==> src/rtl/alu_pkg.sv <==
// Shared constants for the four-unit ALU: data width, unit-select codes and opcodes.
package alu_pkg;

  localparam int WIDTH = 16;

  typedef enum logic [1:0] {
    UNIT_ARITH = 2'b00,
    UNIT_LOGIC = 2'b01,
    UNIT_CMP   = 2'b10,
    UNIT_SHIFT = 2'b11
  } unit_sel_e;

  localparam logic [3:0] OP_ADD   = 4'b0000;
  localparam logic [3:0] OP_SUB   = 4'b0001;
  localparam logic [3:0] OP_MUL   = 4'b0010;
  localparam logic [3:0] OP_DIV   = 4'b0011;
  localparam logic [3:0] OP_AND   = 4'b0100;
  localparam logic [3:0] OP_OR    = 4'b0101;
  localparam logic [3:0] OP_NAND  = 4'b0110;
  localparam logic [3:0] OP_NOR   = 4'b0111;
  localparam logic [3:0] OP_CNOP  = 4'b1000;
  localparam logic [3:0] OP_CEQ   = 4'b1001;
  localparam logic [3:0] OP_CGT   = 4'b1010;
  localparam logic [3:0] OP_CLT   = 4'b1011;
  localparam logic [3:0] OP_SHRA  = 4'b1100;
  localparam logic [3:0] OP_SHLA  = 4'b1101;
  localparam logic [3:0] OP_SHRB  = 4'b1110;
  localparam logic [3:0] OP_SHLB  = 4'b1111;

endpackage

==> src/rtl/alu_arith.sv <==
// Registered arithmetic unit: add, subtract, multiply, divide with carry/borrow flag.
module alu_arith
  import alu_pkg::*;
#(
  parameter int W = WIDTH
) (
  input  logic         clk,
  input  logic         rst_n,
  input  logic         en,
  input  logic [3:0]   fun,
  input  logic [W-1:0] a,
  input  logic [W-1:0] b,
  output logic [W-1:0] result,
  output logic         carry,
  output logic         flag
);

  logic [W-1:0]   result_d, result_q;
  logic           carry_d, carry_q;
  logic           flag_d, flag_q;
  logic [W:0]     sum;
  logic [W:0]     diff;
  logic [2*W-1:0] prod;

  always_comb begin
    sum      = {1'b0, a} + {1'b0, b};
    // Borrow shows up as the MSB of the wrapped (W+1)-bit difference.
    diff     = {1'b0, a} - {1'b0, b};
    prod     = {{W{1'b0}}, a} * {{W{1'b0}}, b};
    result_d = '0;
    carry_d  = 1'b0;
    flag_d   = 1'b0;
    if (en) begin
      flag_d = 1'b1;
      case (fun)
        OP_ADD: {carry_d, result_d} = sum;
        OP_SUB: {carry_d, result_d} = diff;
        OP_MUL: begin
          result_d = prod[W-1:0];
          carry_d  = |prod[2*W-1:W];
        end
        OP_DIV: begin
          // Divide by zero yields zero rather than an undefined quotient.
          if (b != '0) result_d = a / b;
        end
        default: result_d = '0;
      endcase
    end
  end

  always_ff @(posedge clk or negedge rst_n) begin
    if (!rst_n) begin
      result_q <= '0;
      carry_q  <= 1'b0;
      flag_q   <= 1'b0;
    end else begin
      result_q <= result_d;
      carry_q  <= carry_d;
      flag_q   <= flag_d;
    end
  end

  assign result = result_q;
  assign carry  = carry_q;
  assign flag   = flag_q;

endmodule

==> src/rtl/alu_cmp.sv <==
// Registered compare unit: emits a small code for equal / greater / less tests.
module alu_cmp
  import alu_pkg::*;
#(
  parameter int W = WIDTH
) (
  input  logic         clk,
  input  logic         rst_n,
  input  logic         en,
  input  logic [3:0]   fun,
  input  logic [W-1:0] a,
  input  logic [W-1:0] b,
  output logic [3:0]   result,
  output logic         flag
);

  logic [3:0] result_d, result_q;
  logic       flag_d, flag_q;

  always_comb begin
    result_d = 4'd0;
    flag_d   = 1'b0;
    if (en) begin
      // Flag is raised for the no-op code too: the unit is still the selected one.
      flag_d = 1'b1;
      case (fun)
        OP_CNOP: result_d = 4'd0;
        OP_CEQ:  result_d = (a == b) ? 4'd1 : 4'd0;
        OP_CGT:  result_d = (a > b)  ? 4'd2 : 4'd0;
        OP_CLT:  result_d = (a < b)  ? 4'd3 : 4'd0;
        default: result_d = 4'd0;
      endcase
    end
  end

  always_ff @(posedge clk or negedge rst_n) begin
    if (!rst_n) begin
      result_q <= 4'd0;
      flag_q   <= 1'b0;
    end else begin
      result_q <= result_d;
      flag_q   <= flag_d;
    end
  end

  assign result = result_q;
  assign flag   = flag_q;

endmodule

==> src/rtl/alu_decoder.sv <==
// Combinational unit decoder: turns the unit-select field into a one-hot enable.
module alu_decoder
  import alu_pkg::*;
(
  input  logic [1:0] unit_sel,
  output logic [3:0] unit_en
);

  always_comb begin
    unit_en = 4'b0000;
    case (unit_sel_e'(unit_sel))
      UNIT_ARITH: unit_en = 4'b0001;
      UNIT_LOGIC: unit_en = 4'b0010;
      UNIT_CMP:   unit_en = 4'b0100;
      UNIT_SHIFT: unit_en = 4'b1000;
      default:    unit_en = 4'b0000;
    endcase
  end

endmodule

==> src/rtl/alu_logic.sv <==
// Registered bitwise logic unit: and, or, nand, nor.
module alu_logic
  import alu_pkg::*;
#(
  parameter int W = WIDTH
) (
  input  logic         clk,
  input  logic         rst_n,
  input  logic         en,
  input  logic [3:0]   fun,
  input  logic [W-1:0] a,
  input  logic [W-1:0] b,
  output logic [W-1:0] result,
  output logic         flag
);

  logic [W-1:0] result_d, result_q;
  logic         flag_d, flag_q;

  always_comb begin
    result_d = '0;
    flag_d   = 1'b0;
    if (en) begin
      flag_d = 1'b1;
      case (fun)
        OP_AND:  result_d = a & b;
        OP_OR:   result_d = a | b;
        OP_NAND: result_d = ~(a & b);
        OP_NOR:  result_d = ~(a | b);
        default: result_d = '0;
      endcase
    end
  end

  always_ff @(posedge clk or negedge rst_n) begin
    if (!rst_n) begin
      result_q <= '0;
      flag_q   <= 1'b0;
    end else begin
      result_q <= result_d;
      flag_q   <= flag_d;
    end
  end

  assign result = result_q;
  assign flag   = flag_q;

endmodule

==> src/rtl/alu_shift.sv <==
// Registered shift unit: single-bit logical shifts of A or B with zero fill.
module alu_shift
  import alu_pkg::*;
#(
  parameter int W = WIDTH
) (
  input  logic         clk,
  input  logic         rst_n,
  input  logic         en,
  input  logic [3:0]   fun,
  input  logic [W-1:0] a,
  input  logic [W-1:0] b,
  output logic [W-1:0] result,
  output logic         flag
);

  logic [W-1:0] result_d, result_q;
  logic         flag_d, flag_q;

  always_comb begin
    result_d = '0;
    flag_d   = 1'b0;
    if (en) begin
      flag_d = 1'b1;
      case (fun)
        OP_SHRA: result_d = a >> 1;
        OP_SHLA: result_d = a << 1;
        OP_SHRB: result_d = b >> 1;
        OP_SHLB: result_d = b << 1;
        default: result_d = '0;
      endcase
    end
  end

  always_ff @(posedge clk or negedge rst_n) begin
    if (!rst_n) begin
      result_q <= '0;
      flag_q   <= 1'b0;
    end else begin
      result_q <= result_d;
      flag_q   <= flag_d;
    end
  end

  assign result = result_q;
  assign flag   = flag_q;

endmodule

==> src/rtl/alu_top.sv <==
// Four-unit registered ALU. No valid/ready handshake: each unit's Flag marks its result valid one edge after selection.
module alu_top
  import alu_pkg::*;
#(
  parameter int WIDTH = alu_pkg::WIDTH
) (
  input  logic             CLK,
  input  logic             RST_ARITH,
  input  logic             RST_LOGIC,
  input  logic             RST_CMP,
  input  logic             RST_SHIFT,
  input  logic [WIDTH-1:0] A,
  input  logic [WIDTH-1:0] B,
  input  logic [3:0]       ALU_FUN,
  output logic [WIDTH-1:0] Arith_OUT,
  output logic             Carry_OUT,
  output logic             Arith_Flag,
  output logic [WIDTH-1:0] Logic_OUT,
  output logic             Logic_Flag,
  output logic [3:0]       CMP_OUT,
  output logic             CMP_Flag,
  output logic [WIDTH-1:0] SHIFT_OUT,
  output logic             SHIFT_Flag
);

  logic [3:0] unit_en;

  alu_decoder u_dec (
    .unit_sel (ALU_FUN[3:2]),
    .unit_en  (unit_en)
  );

  alu_arith #(.W(WIDTH)) u_arith (
    .clk    (CLK),
    .rst_n  (RST_ARITH),
    .en     (unit_en[0]),
    .fun    (ALU_FUN),
    .a      (A),
    .b      (B),
    .result (Arith_OUT),
    .carry  (Carry_OUT),
    .flag   (Arith_Flag)
  );

  alu_logic #(.W(WIDTH)) u_logic (
    .clk    (CLK),
    .rst_n  (RST_LOGIC),
    .en     (unit_en[1]),
    .fun    (ALU_FUN),
    .a      (A),
    .b      (B),
    .result (Logic_OUT),
    .flag   (Logic_Flag)
  );

  alu_cmp #(.W(WIDTH)) u_cmp (
    .clk    (CLK),
    .rst_n  (RST_CMP),
    .en     (unit_en[2]),
    .fun    (ALU_FUN),
    .a      (A),
    .b      (B),
    .result (CMP_OUT),
    .flag   (CMP_Flag)
  );

  alu_shift #(.W(WIDTH)) u_shift (
    .clk    (CLK),
    .rst_n  (RST_SHIFT),
    .en     (unit_en[3]),
    .fun    (ALU_FUN),
    .a      (A),
    .b      (B),
    .result (SHIFT_OUT),
    .flag   (SHIFT_Flag)
  );

endmodule

==> config.mk <==
export PLATFORM = asap7
export DESIGN_NAME = alu_top
export DESIGN_NICKNAME = d
export VERILOG_FILES = /design/src/rtl/alu_pkg.sv /design/src/rtl/alu_arith.sv /design/src/rtl/alu_cmp.sv /design/src/rtl/alu_decoder.sv /design/src/rtl/alu_logic.sv /design/src/rtl/alu_shift.sv /design/src/rtl/alu_top.sv
export SDC_FILE = /design/constraint.sdc
export NUM_CORES = 1
export LEC_CHECK = 0
export BUFFER_PORTS_ARGS = -buffer_cell BUFx3_ASAP7_75t_R
export CAP_MARGIN = 20
export CORE_UTILIZATION = 35
export CORNER = WC
export DETAILED_ROUTE_END_ITERATION = 12
export HOLD_SLACK_MARGIN = 6.0
export MAX_ROUTING_LAYER = M5
export PLACE_DENSITY = 0.56
export SKIP_LAST_GASP = 1
export SLEW_MARGIN = 20
export SYNTH_ARGS = -nofsm -noshare
export SYNTH_HDL_FRONTEND = slang
export SYNTH_SLANG_ARGS = --single-unit
export TNS_END_PERCENT = 5
==> constraint.sdc <==
# times in ps, capacitances in fF
create_clock -name CLK -period 7510 [get_ports CLK]
set_clock_uncertainty 5 [all_clocks]
set_input_delay 1502 -clock CLK [delete_from_list [all_inputs] [get_ports CLK]]
set_output_delay 1502 -clock CLK [all_outputs]
set_load 1 [all_outputs]
==> asap7_excerpts/config.mk <==
# Excerpt of asap7/config.mk
# The design's config.mk overrides what is set with ?=.
export DONT_USE_CELLS          = *x1p*_ASAP7* *xp*_ASAP7*
export DONT_USE_CELLS          += SDF* ICG*
export IO_PLACER_H             ?= M4
export IO_PLACER_V             ?= M5
export MIN_ROUTING_LAYER       ?= M2
export MIN_CLK_ROUTING_LAYER   ?= M4
export MAX_ROUTING_LAYER       ?= M7
==> asap7_excerpts/tech.lef <==
# Excerpt of asap7/lef/asap7_tech_1x_201209.lef
LAYER M1
  TYPE ROUTING ;
  DIRECTION VERTICAL ;
  PITCH 0.036 ;
  WIDTH 0.018 ;
END M1
LAYER M2
  TYPE ROUTING ;
  DIRECTION HORIZONTAL ;
  WIDTH 0.018 ;
  PITCH 0.045 0.036 ;
END M2
LAYER M3
  TYPE ROUTING ;
  DIRECTION VERTICAL ;
  PITCH 0.036 ;
  WIDTH 0.018 ;
END M3
LAYER M4
  TYPE ROUTING ;
  DIRECTION HORIZONTAL ;
  PITCH 0.048 ;
  WIDTH 0.024 ;
END M4
LAYER M5
  TYPE ROUTING ;
  DIRECTION VERTICAL ;
  PITCH 0.048 ;
  WIDTH 0.024 ;
END M5
LAYER M6
  TYPE ROUTING ;
  DIRECTION HORIZONTAL ;
  PITCH 0.064 ;
  WIDTH 0.032 ;
END M6
LAYER M7
  TYPE ROUTING ;
  DIRECTION VERTICAL ;
  PITCH 0.064 ;
  WIDTH 0.032 ;
  TYPE ROUTING ;
  DIRECTION VERTICAL ;
END M7
# Excerpt of asap7/lef/asap7sc7p5t_28_R_1x_220121a.lef
SITE asap7sc7p5t
  CLASS CORE ;
  SIZE 0.054 BY 0.270 ;
END asap7sc7p5t
==> asap7_excerpts/setRC.tcl <==
# Excerpt of asap7/setRC.tcl
# Resistance in kohm and capacitance in fF, per um of wire. Final timing uses extracted values instead.
set_layer_rc -layer M2 -resistance 4.62311E-02 -capacitance 1.84542E-01
set_layer_rc -layer M3 -resistance 3.63251E-02 -capacitance 1.53955E-01
set_layer_rc -layer M4 -resistance 2.03083E-02 -capacitance 1.89434E-01
set_layer_rc -layer M5 -resistance 1.93005E-02 -capacitance 1.71593E-01
set_layer_rc -layer M6 -resistance 1.18619E-02 -capacitance 1.76146E-01
set_layer_rc -layer M7 -resistance 1.25311E-02 -capacitance 1.47030E-01
set_wire_rc -signal -resistance 3.23151E-02 -capacitance 1.73323E-01
set_wire_rc -clock -resistance 5.13971E-02 -capacitance 1.44549E-01
==> asap7_excerpts/cells.lib <==
/* Parts of the Liberty data used for synthesis and timing (excerpt, values as in the source). It
   holds, for a selection of cell families, the type with the most total area after synthesis of run
   1. It also covers part of the worst setup path after synthesis of run 1. Some of that path's arcs
   have their delay table, in full. Where several tables fit an arc's edges, the slowest sets its
   delay; tables that set no delay on this path are left out. The other tables are samples, cut to
   their first index points. All files have the units and conditions of the first. Other cells,
   attributes and tables are omitted. */
/* asap7/lib/NLDM/asap7sc7p5t_OA_RVT_SS_nldm_211120.lib.gz */
library (asap7sc7p5t_OA_RVT_SS_nldm_211120) {
  delay_model : table_lookup;
  capacitive_load_unit (1,ff);
  leakage_power_unit : "1pW";
  time_unit : "1ps";
  voltage_unit : "1V";
  nom_temperature : 100;
  nom_voltage : 0.63;
  operating_conditions (PVT_0P63V_100C) {
    process : 1;
    temperature : 100;
    voltage : 0.63;
  }
  lu_table_template (delay_template_7x7_x1) {
    variable_1 : input_net_transition;
    variable_2 : total_output_net_capacitance;
  }
  cell (OAI22x1_ASAP7_75t_R) {
    area : 0.1458;
    pin (Y) {
      direction : output;
      function : "(!A1 * !A2) + (!B1 * !B2)";
      timing () {
        related_pin : "B1";
        timing_sense : negative_unate;
        timing_type : combinational;
        when : "(A1 * !A2 * !B2)";
        cell_fall (delay_template_7x7_x1) {
          index_1 ("5, 10, 20, 40, 80, 160, 320");
          index_2 ("0.72, 1.44, 2.88, 5.76, 11.52, 23.04, 46.08");
          values ( \
            "13.1085, 16.3108, 22.6472, 35.2395, 60.3483, 110.516, 210.766", \
            "14.5645, 17.783, 24.1205, 36.7253, 61.8305, 111.985, 212.241", \
            "17.2844, 20.5125, 26.8169, 39.4759, 64.6198, 114.753, 215.036", \
            "21.6874, 25.4473, 32.1983, 44.8904, 69.9776, 120.198, 220.48", \
            "28.1924, 32.8856, 40.9587, 55.2386, 80.6211, 130.955, 231.162", \
            "37.0159, 43.4213, 53.9178, 71.5331, 101.198, 152.649, 252.856", \
            "48.9061, 57.4757, 71.6553, 95.325, 132.397, 192.337, 296.733" \
          );
        }
      }
    }
    pin (A1) {
      direction : input;
      capacitance : 0.986373;
    }
    pin (A2) {
      direction : input;
      capacitance : 1.12479;
    }
    pin (B1) {
      direction : input;
      capacitance : 0.900174;
    }
    pin (B2) {
      direction : input;
      capacitance : 1.03847;
    }
  }
}
/* asap7/lib/NLDM/asap7sc7p5t_SIMPLE_RVT_SS_nldm_211120.lib.gz */
library (asap7sc7p5t_SIMPLE_RVT_SS_nldm_211120) {
  lu_table_template (delay_template_7x7_x1) {
    variable_1 : input_net_transition;
    variable_2 : total_output_net_capacitance;
  }
  power_lut_template (power_template_7x7_x1) {
    variable_1 : input_transition_time;
    variable_2 : total_output_net_capacitance;
  }
  cell (AND2x2_ASAP7_75t_R) {
    area : 0.08748;
    leakage_power () {
      value : 2258.46;
    }
    pin (Y) {
      direction : output;
      function : "(A * B)";
    }
    pin (A) {
      direction : input;
      capacitance : 0.447496;
    }
    pin (B) {
      direction : input;
      capacitance : 0.490388;
    }
  }
  cell (FAx1_ASAP7_75t_R) {
    area : 0.20412;
    leakage_power () {
      value : 2874.07;
    }
    pin (CON) {
      direction : output;
      function : "(!A * !B) + (!A * !CI) + (!B * !CI)";
      timing () {
        related_pin : "B";
        timing_sense : negative_unate;
        timing_type : combinational;
        when : "(!A * CI)";
        cell_rise (delay_template_7x7_x1) {
          index_1 ("5, 10, 20, 40, 80, 160, 320");
          index_2 ("0.72, 1.44, 2.88, 5.76, 11.52, 23.04, 46.08");
          values ( \
            "31.4981, 40.9516, 59.4322, 96.078, 169.004, 314.83, 606.001", \
            "32.6253, 42.1087, 60.6915, 97.3902, 170.419, 316.141, 607.473", \
            "35.271, 44.8425, 63.7825, 100.404, 173.559, 319.323, 610.668", \
            "41.2688, 50.8346, 69.5097, 106.348, 179.568, 325.024, 616.641", \
            "52.4796, 63.4268, 82.0602, 118.709, 191.967, 337.768, 628.884", \
            "67.3411, 81.8956, 105.732, 145.106, 217.882, 363.115, 653.511", \
            "86.9037, 106.052, 137.015, 189.106, 270.987, 415.418, 705.196" \
          );
        }
      }
      internal_power () {
        related_pin : "CI";
        when : "(!A * B)";
        rise_power (power_template_7x7_x1) {
          index_1 ("5, 10");
          index_2 ("0.72, 1.44");
          values ( \
            "0.164031, 0.164615", \
            "0.163031, 0.16404" \
          );
        }
      }
    }
    pin (SN) {
      direction : output;
      function : "(A * B * !CI) + (A * !B * CI) + (!A * B * CI) + (!A * !B * !CI)";
    }
    pin (A) {
      direction : input;
      capacitance : 1.68142;
    }
    pin (B) {
      direction : input;
      capacitance : 1.83977;
    }
    pin (CI) {
      direction : input;
      capacitance : 1.3961;
    }
  }
  cell (XNOR2x2_ASAP7_75t_R) {
    area : 0.16038;
    leakage_power () {
      value : 3279.96;
    }
    pin (Y) {
      direction : output;
      function : "(A * B) + (!A * !B)";
      internal_power () {
        related_pin : "B";
        when : "!A";
        rise_power (power_template_7x7_x1) {
          index_1 ("5, 10");
          index_2 ("1.44, 2.88, 5.76");
          values ( \
            "0.379542, 0.384957, 0.390199", \
            "0.376069, 0.38137, 0.386632" \
          );
        }
      }
    }
    pin (A) {
      direction : input;
      capacitance : 0.902191;
    }
    pin (B) {
      direction : input;
      capacitance : 0.858791;
    }
  }
}
* Cells and area after synthesis of run 1, for the excerpt's cell types *
cells by type
  library cell                   number  area of all instances (µm²)
  FAx1                           198     40.416
  XNOR2x2                        243     38.972
  AND2x2                         338     29.568
  OAI22x1                        11      1.604
  types not in the excerpt (51)  2493    264.510
  total                          3283    375.070

* Slew, load and delay along the worst setup path after synthesis of run 1 *
No wires, ideal clock.

launch
  kind = input to register
  arrival at the input port = 1502.0 ps

arc by arc
  library cell     arc       edge in and out  slew at the input (ps)  fanout  load capacitance (fF)  cell delay (ps)
  BUFx2            A -> Y    fall -> fall     0.0                     8       5.60                   38.1
  OR5x1            B -> Y    fall -> fall     34.7                    1       1.12                   72.7
  BUFx6f           A -> Y    fall -> fall     30.6                    9       6.30                   36.4
  OR3x1            B -> Y    fall -> fall     18.2                    3       2.04                   54.5
  OR3x1            B -> Y    fall -> fall     32.0                    1       0.59                   47.2
  BUFx3            A -> Y    fall -> fall     18.0                    9       4.82                   36.6
  AO21x1           A2 -> Y   fall -> fall     23.5                    2       1.32                   37.5
  AO211x2          A2 -> Y   fall -> fall     21.2                    9       7.17                   57.6
  NOR2x1           B -> Y    fall -> rise     44.3                    1       0.86                   22.3
  XNOR2x2          B -> Y    rise -> fall     28.5                    6       5.04                   70.6
  FAx1             B -> CON  fall -> rise     36.5                    6       4.54                   89.7
  XNOR2x2          B -> Y    rise -> fall     157.4                   1       0.49                   76.7
  [79 not listed]  --        --               --                      --      --                     --
  NOR2x1           B -> Y    rise -> fall     44.0                    2       1.95                   29.7
  XNOR2x2          A -> Y    fall -> rise     36.5                    1       1.39                   50.9
  FAx1             CI -> SN  rise -> fall     19.6                    2       1.91                   96.7
  XOR2x2           A -> Y    fall -> fall     70.1                    2       1.43                   59.0
  XOR2x2           A -> Y    fall -> rise     20.0                    1       0.90                   50.3
  OAI22x1          B1 -> Y   rise -> fall     16.7                    1       0.51                   15.5
  AND4x1           D -> Y    fall -> fall     20.1                    1       0.55                   27.9
  OR4x1            A -> Y    fall -> fall     11.8                    1       0.48                   48.9
  OR5x1            A -> Y    fall -> fall     19.9                    1       0.51                   58.7
  OR4x1            B -> Y    fall -> fall     23.8                    1       0.47                   54.8
  OR5x1            E -> Y    fall -> fall     19.8                    1       0.53                   71.8
  AO21x1           A2 -> Y   fall -> fall     24.0                    1       0.52                   32.6

end of the path
  arrival time = 6477.2 ps
  required time = 7493.0 ps
  path slack = 1015.8 ps

==> flow_summary.yaml, run 1 <==
clock_network:
  cts_root_buf: "BUFx8"
  cts_hold_buf: 0
  cts.path.max_buffers: 2
  htreeDepth: 2
  cts_tree: "built"
  clk_pin_slew_ps: 36
  cts-resized-gates: 0
  cts_setup_buffers: 0
  numCtsBuffers: 5
  clock-sinks: 55
yosys:
  yosys_warnings: 1
  synth.distinct_cells: 55
  async_reset_ff_share_pct: 100
  synth_compound_area_share_pct: 27.3
  ys_seq_elements: 55
  synth.avg_cell_area_sq_um: 0.114
  synth_cells: 3283
  synthSimpleGateAreaFrac_pct: 27.7
  synth_fa_ha_area_share_pct: 16.0
  synth_ff_type: "DFFASRHQNx1"
  yosysSeqAreaShare_pct: 5.56
  synth_xor_area_share_pct: 13.2
  synth.top_cell.area_share_pct: 10.8
  synth.area.top_cells: "FAx1 11%, XNOR2x2 10%, AND2x2 7.9%, DFFASRHQNx1 5.6%, INVx1 5.3%"
  synth_comb_area_leader: "simple AND/OR/NAND/NOR gates"
  syn-cell-area_sq_um: 375
  synth_top_area_cell: "FAx1"
drt:
  first_pass_iters: 4
  wl_per_cell_um: 3.11
  drt_iter0_drc: 875
  vias_per_cell: 8.60
  ant_nets: 0
  vias: 30600
  wirelength_mm: 11.1
  drc_errors: 0
pwr:
  irDropWorstVdd_uv: 420
  power_per_cell_area_mw_per_mm2: 480
  leakagePower_nw: 3770
  power.total_mw: 0.183
worst_setup_path:
  cp_common_cell: "AO21x1"
  cp.arrival_ps: 7247
  cp_max_fo: 25
  crit_type: "primary input to flop"
  slowest_delay_ps: 136
  critical-path-slowest-cell: "OR5x1"
  cp.required_ps: 7578
  critPathLaunchType: "primary input"
  end_kind: "flop"
placement:
  place_hpwl_mm: 8.55
  placed_cells: 3548
  place_area_sq_um: 380
  gp_congestion: 0.677
  port_buffers: 95
  place_ws_ps: 326
timing:
  slew_viol_final: 0
  finalHoldViolations: 0
  tightest_slew_ps: 244
  rsz0062_at_grt: "false"
  fmax_mhz: 139
  min_period_ps: 7180
  fin_setup_tns_ps: 0
  worst_slack_ps: 330
  setup_violations: 0
  slew_headroom_pct: 23.6
  fin_crit_sh_pct: 95.6
final_layout:
  diodes: 0
  fin_cells: 3556
  nets: 3493
  drive_gt1_share_pct: 41.0
  syn2layout_area_growth_pct: 1.73
  fill_cells: 5352
  final_area_sq_um: 382
floorplan:
  dieArea_sq_mm: 0.00121
  start_util_pct: 35.4
  fp.dieW_um: 34.7
  die_h_um: 34.7
  core-area_sq_mm: 0.00106
  io_pins: 98
  rows: 120
grt:
  grt_pass1_vias: 26500
  grtUsageTotal_pct: 13.9
  grt_pass1_wl_mm: 16.1
  grt_max_degree: 57
  overflow: 0
min_path:
  worst_hold_path_type: "primary input to async pin"
run:
  drv_cap: 0
outcome:
  outcome: "complete, no violations"
==> synthesized netlist by cell type (all sizes together) (50+ instances only) <==
cell	number
AO221	67
XNOR2	249
NOR2	105
OR3	105
OA21	78
OR2	86
FA	198
OAI21	54
MAJ	150
DFFASRHQN	55
AND4	50
AND3	135
AO21	160
BUF	235
XOR2	59
AND2	339
OA211	77
INV	458
NAND2	193
==> path summary, 6_finish.rpt <==
path	from	end	slack [ps]	depth (start not counted)
worst max-delay path	B[11]	u_arith.carry	330	91
max in group asynchronous	RST_ARITH	u_arith.result[8]	6042	1
worst min-delay path	RST_CMP	u_cmp.flag	1400	1
min in group CLK	ALU_FUN[3]	u_cmp.flag	1452	2
==> cells by family (layout without fill, tap and decap cells) <==
family          count (synthesis)  after routing
other cells                     2             57
simple gates                 1125           1125
flops                          55             55
fa+ha+maj                     348            348
buf+inv                       693            610
compound gates                752            752
xor+xnor                      308            308
==> area by class of cell <==
cell class                 count  area (sq um)  share of cell area [%]
multi-input combinational   2533           316                    82.8
sequential                    55          20.8                    5.46
inverter                     458          20.1                    5.27
timing repair buffer         144          12.2                    3.21
tap                          301          8.78                    2.30
tie                           57          2.49                   0.653
clock buffer                   5         0.875                   0.229
clock inverter                 3         0.335                  0.0879
==> power by group <==
part	internal (mW)	total (mW)	switching, mW	leakage (nW)
Sequential	0.00548	0.00586	0.000270	110
Combinational	0.0857	0.172	0.0830	3640
Clock	0.00202	0.00484	0.00280	22.5
==> flip-flops by register name, indices dropped and copies added (netlist names) <==
name / count
u_cmp.flag: 1
u_arith.carry: 1
u_cmp.result: 2
u_arith.result: 16
u_logic.flag: 1
u_logic.result: 16
u_arith.flag: 1
u_shift.flag: 1
u_shift.result: 16
==> cells in the final DEF, fill, tap and decap left out, types with 50 or more instances in the layout <==
| cell | Yosys | layout |
|---|---|---|
| AND2x2 | 338 | 338 |
| AND3x1 | 134 | 134 |
| AND4x1 | 50 | 50 |
| AO21x1 | 159 | 159 |
| AO221x1 | 67 | 67 |
| BUFx3 | 15 | 100 |
| DFFASRHQNx1 | 55 | 55 |
| FAx1 | 198 | 198 |
| INVx1 | 457 | 453 |
| MAJx2 | 150 | 150 |
| NAND2x1 | 192 | 192 |
| NOR2x1 | 104 | 104 |
| OA211x2 | 77 | 77 |
| OA21x2 | 78 | 78 |
| OAI21x1 | 54 | 54 |
| OR2x2 | 86 | 86 |
| OR3x1 | 105 | 105 |
| TIEHIx1 | 1 | 55 |
| XNOR2x2 | 243 | 243 |
| XOR2x2 | 59 | 59 |
==> through the flow <==
| step | hold slack (ps) | util, % |
|---|---|---|
| 2_1_floorplan | 1469 | - |
| 6_report | 1400 | 36.0 |
| 3_5_place_dp | 1490 | 35.9 |
| 4_1_cts | 1400 | 36.0 |
| 3_3_place_gp | 1489 | 35.9 |
| 5_1_grt | 1397 | 36.0 |
==> worst max-delay path: cells and delay by family <==
family | cells | cell delay (ps)
xor+xnor | 11 | 691
simple gates | 30 | 1849
compound gates | 37 | 2275
buf+inv | 3 | 124
fa+ha+maj | 10 | 741
==> routing by layer <==
metal	GRT usage [%]	wire, um	vias up
M2	26.5	4310	17800
M3	22.2	5430	2002
M6	-	0	0
M7	-	0	-
M4	2.00	1160	124
M5	1.12	174	0
M1	-	-	10700
(Power assumes the default switching activity.)
==> run 2, diff against run 1 <==
RECOVER_POWER = 50   (was default)
==> flow_summary.yaml, run 2 (synthesized netlist as in run 1, its figures left out) <==
outcome:
  outcome: "complete, no violations"
floorplan:
  start_util_pct: 35.4
  rows: 120
  dieArea_sq_mm: 0.00121
  core-area_sq_mm: 0.00106
  fp.dieW_um: 34.7
  io_pins: 98
  die_h_um: 34.7
pwr:
  power_per_cell_area_mw_per_mm2: 480
  irDropWorstVdd_uv: 420
  leakagePower_nw: 3750
worst_setup_path:
  cp_max_fo: 25
  cp_common_cell: "AO21x1"
  critical-path-slowest-cell: "OR5x1"
  critPathTopFamily: "compound AO/OA/AOI/OAI gates"
  crit_buf_inv: 3
  cp.arrival_ps: 7248
  end_kind: "flop"
  slowest_delay_ps: 137
  crit_type: "primary input to flop"
  cp.required_ps: 7578
  critPathLaunchType: "primary input"
clock_network:
  cts_setup_buffers: 0
  cts-resized-gates: 0
  clk_pin_slew_ps: 36
  cts_hold_buf: 0
  clock-sinks: 55
  numCtsBuffers: 5
  cts_root_buf: "BUFx8"
  cts.path.max_buffers: 2
  cts_tree: "built"
  htreeDepth: 2
min_path:
  worst_hold_path_type: "primary input to async pin"
drt:
  drt_iter0_drc: 875
  drc_errors: 0
  wirelength_mm: 11.1
  ant_nets: 0
  first_pass_iters: 4
  wl_per_cell_um: 3.11
  vias_per_cell: 8.60
  vias: 30600
final_layout:
  diodes: 0
  final_common_cell: "INVx1"
  syn2layout_area_growth_pct: 1.63
  nets: 3493
  final_cell_mix: "453 x INVx1, 338 x AND2x2, 243 x XNOR2x2"
  final_area_sq_um: 381
  drive_gt1_share_pct: 41.0
timing:
  whs_ps: 1403
  fmax_mhz: 139
  setup_violations: 0
  fin_setup_tns_ps: 0
  finalHoldViolations: 0
  worst_slack_ps: 329
  rsz0062_at_grt: "false"
  min_period_ps: 7181
  slew_headroom_pct: 6.88
  fin_crit_sh_pct: 95.6
  tightest_slew_ps: 298
  slew_viol_final: 0
placement:
  place_area_sq_um: 380
  place_hpwl_mm: 8.55
  gp_congestion: 0.677
  place_ws_ps: 326
  port_buffers: 95
grt:
  grtUsageTotal_pct: 13.9
  overflow: 0
  grt_pass1_vias: 26500
  grt_pass1_wl_mm: 16.1
  grt_max_degree: 57
run:
  drv_cap: 0
## run 2: changes by cell type in the layout (fill, tap and decap cells not counted)
cell,delta
BUFx2,+26
BUFx3,-26
## run 2: through the flow
| stage | utilization, % | total power [mW] | std cells |
|---|---|---|---|
| after floorplan | - | 0.157 | 3338 |
| after global placement | 35.9 | 0.179 | 3546 |
| after detailed placement | 35.9 | 0.179 | 3548 |
| after CTS | 36.0 | 0.184 | 3556 |
| after global routing | 36.0 | 0.191 | 3556 |
| final | 36.0 | 0.183 | 3556 |
## run 2: layout make-up
class	count	area [sq um]
Clock inverter	3	0.335
Multi-Input combinational cell	2533	316
Clock buffer	5	0.875
Tie cell	57	2.49
Fill cell	5372	677
Sequential cell	55	20.8
Inverter	458	20.1
Tap cell	301	8.78
Timing Repair Buffer	144	11.9
## run 2: where the power goes
part / internal [mW] / switching, mW
combinational: 0.0856 / 0.0830
clock: 0.00202 / 0.00281
sequential: 0.00548 / 0.000271
## run 2: routing by layer
layer / share of wire [%] / routed length, um / up-vias / track usage [%]
M6: 0 / 0 / 0 / -
M3: 49 / 5420 / 2024 / 22.2
M1: - / - / 10700 / -
M5: 1.6 / 181 / 0 / 1.12
M7: 0 / 0 / - / -
M2: 39 / 4310 / 17700 / 26.5
M4: 11 / 1160 / 141 / 2.00
## run 2: worst paths after layout
kind	startpoint	slack, ps	endpoint	depth (start not counted)
min	RST_CMP	1403	u_cmp.flag	1
max in group asynchronous	RST_ARITH	6018	u_arith.result[8]	1
max	B[11]	329	u_arith.carry	91
min in group CLK	ALU_FUN[3]	1452	u_cmp.flag	2
==> run 3, diff against run 2 <==
SYNTH_HIERARCHICAL = 1   (was default)
SYNTH_MINIMUM_KEEP_SIZE = 0   (was default)
==> flow_summary.yaml, run 3 <==
clock_network:
  clock-sinks: 55
  cts_setup_buffers: 0
  clk_pin_slew_ps: 32
  numCtsBuffers: 5
  cts.path.max_buffers: 2
  htreeDepth: 2
  cts_tree: "built"
  cts_hold_buf: 0
  cts_root_buf: "BUFx8"
  cts-resized-gates: 0
placement:
  place_hpwl_mm: 8.11
  place_ws_ps: 703
  port_buffers: 95
  gp_congestion: 0.673
pwr:
  power.total_mw: 0.180
  pwr-share-seq_pct: 2.5
  switching_share_pct: 44.7
  combinationalPowerShare_pct: 94.7
  leakagePower_nw: 3950
  irDropWorstVdd_uv: 1140
  intPower_mw: 0.0955
  clkPwrFrac_pct: 2.8
  power_per_cell_area_mw_per_mm2: 472
  p_switching_mw: 0.0804
min_path:
  worst_hold_path_type: "primary input to async pin"
timing:
  setup_violations: 0
  fin_crit_sh_pct: 89.9
  min_period_ps: 6748
  slew_headroom_pct: 21.5
  fmax_mhz: 148
  fin_setup_tns_ps: 0
  finalHoldViolations: 0
  rsz0062_at_grt: "false"
  tightest_slew_ps: 251
  worst_slack_ps: 762
  slew_viol_final: 0
final_layout:
  final_common_cell: "INVx1"
  final_cell_mix: "463 x INVx1, 377 x AND2x2, 274 x XNOR2x2"
  post-route-util_pct: 35.7
  nets: 3517
  drive_gt1_share_pct: 43.0
  diodes: 0
  syn2layout_area_growth_pct: 1.39
floorplan:
  core-area_sq_mm: 0.00107
  fp.dieW_um: 34.8
  rows: 121
  start_util_pct: 35.2
  dieArea_sq_mm: 0.00121
  die_h_um: 34.8
  io_pins: 98
worst_setup_path:
  slowest_delay_ps: 139
  crit_type: "primary input to flop"
  cp.required_ps: 7577
  cp_max_fo: 22
  critical-path-slowest-cell: "FAx1"
  end_kind: "flop"
  critPathLaunchType: "primary input"
  cp_common_cell: "XNOR2x2"
  cp.arrival_ps: 6815
grt:
  grt_max_degree: 56
  grt_pass1_wl_mm: 15.7
  grtUsageTotal_pct: 13.3
  grt_pass1_vias: 26300
  overflow: 0
drt:
  drt_iter0_drc: 714
  wl_per_cell_um: 2.99
  first_pass_iters: 4
  vias: 29900
  ant_nets: 0
  wirelength_mm: 10.7
  drc_errors: 0
  vias_per_cell: 8.35
yosys:
  synth.distinct_cells: 64
  synth_ff_type: "DFFASRHQNx1"
  synth.avg_cell_area_sq_um: 0.115
  synth.top_cell.area_share_pct: 11.7
  ys_seq_elements: 55
  yosysSeqAreaShare_pct: 5.54
  yosysMostFrequentCell: "INVx1"
  syn-cell-area_sq_um: 376
  async_reset_ff_share_pct: 100
  synth_common_cells: "467 x INVx1, 377 x AND2x2, 274 x XNOR2x2"
  yosys_warnings: 37
  synth.area.top_cells: "XNOR2x2 12%, FAx1 11%, AND2x2 8.8%, DFFASRHQNx1 5.5%, INVx1 5.4%"
  synth_top_area_cell: "XNOR2x2"
  synth_cells: 3281
outcome:
  outcome: "complete, no violations"
run:
  drv_cap: 0
## run 3: cell count changes after synthesis, moves of 20 or more
cell     delta
AND2x2     +39
BUFx2      -87
OR4x1      +20
BUFx6f     +33
XNOR2x2    +31
NAND2x1    -26
NOR2x1     -31
AO221x1    -27
## run 3: power groups by stage
stage / clock [mW] / sequential, mW / combinational [mW]
6_report: 0.00502 / 0.00443 / 0.170
4_1_cts: 0.00502 / 0.00443 / 0.171
5_1_grt: 0.00523 / 0.00444 / 0.178
2_1_floorplan: 0 / 0.00453 / 0.155
3_3_place_gp: 0 / 0.00455 / 0.171
3_5_place_dp: 0 / 0.00455 / 0.171
## run 3: cells by family after synthesis
logic type | synth area share, %
other cells | 0.0582
compound gates | 23.8
xor+xnor | 14.6
simple gates | 29.3
fa+ha+maj | 16.0
buf+inv | 10.8
flops | 5.54
## run 3: stage by stage
step,cells,hold slack (ps),instance area (sq um)
global route,3583,1402,381
floorplan,3333,1469,378
detailed placement,3569,1489,380
finish,3583,1406,381
global placement,3569,1489,380
CTS,3577,1403,381
## run 3: worst max path at each step
stage	startpoint	to
3_5_place_dp	B[12]	u_arith/carry
2_1_floorplan	B[0]	u_arith/carry
3_3_place_gp	B[12]	u_arith/carry
5_1_grt	B[12]	u_arith/carry
6_report	B[12]	u_arith/carry
4_1_cts	B[12]	u_arith/carry
## run 3: area by class of cell
cell class / instances / area, sq um
fill: 5330 / 688
sequential: 55 / 20.8
clock buffer: 6 / 1.08
tap: 303 / 8.84
timing repair buffer: 150 / 12.6
clock inverter: 2 / 0.423
tie: 57 / 2.49
inverter: 470 / 20.7
multi-input combinational: 2540 / 314
## run 3: per-layer routing
metal | vias up | wire, um | GRT usage, %
M1 | 10700 | - | -
M2 | 17300 | 4170 | 24.2
M3 | 1773 | 5510 | 22.2
M4 | 160 | 861 | 1.83
M5 | 0 | 177 | 1.08
M6 | 0 | 0 | -
M7 | - | 0 | -
## run 3: critical path: cells and delay by family
family	cells	cell delay (ps)
compound gates	27	1631
xor+xnor	12	668
fa+ha+maj	6	448
buf+inv	7	301
simple gates	39	2217
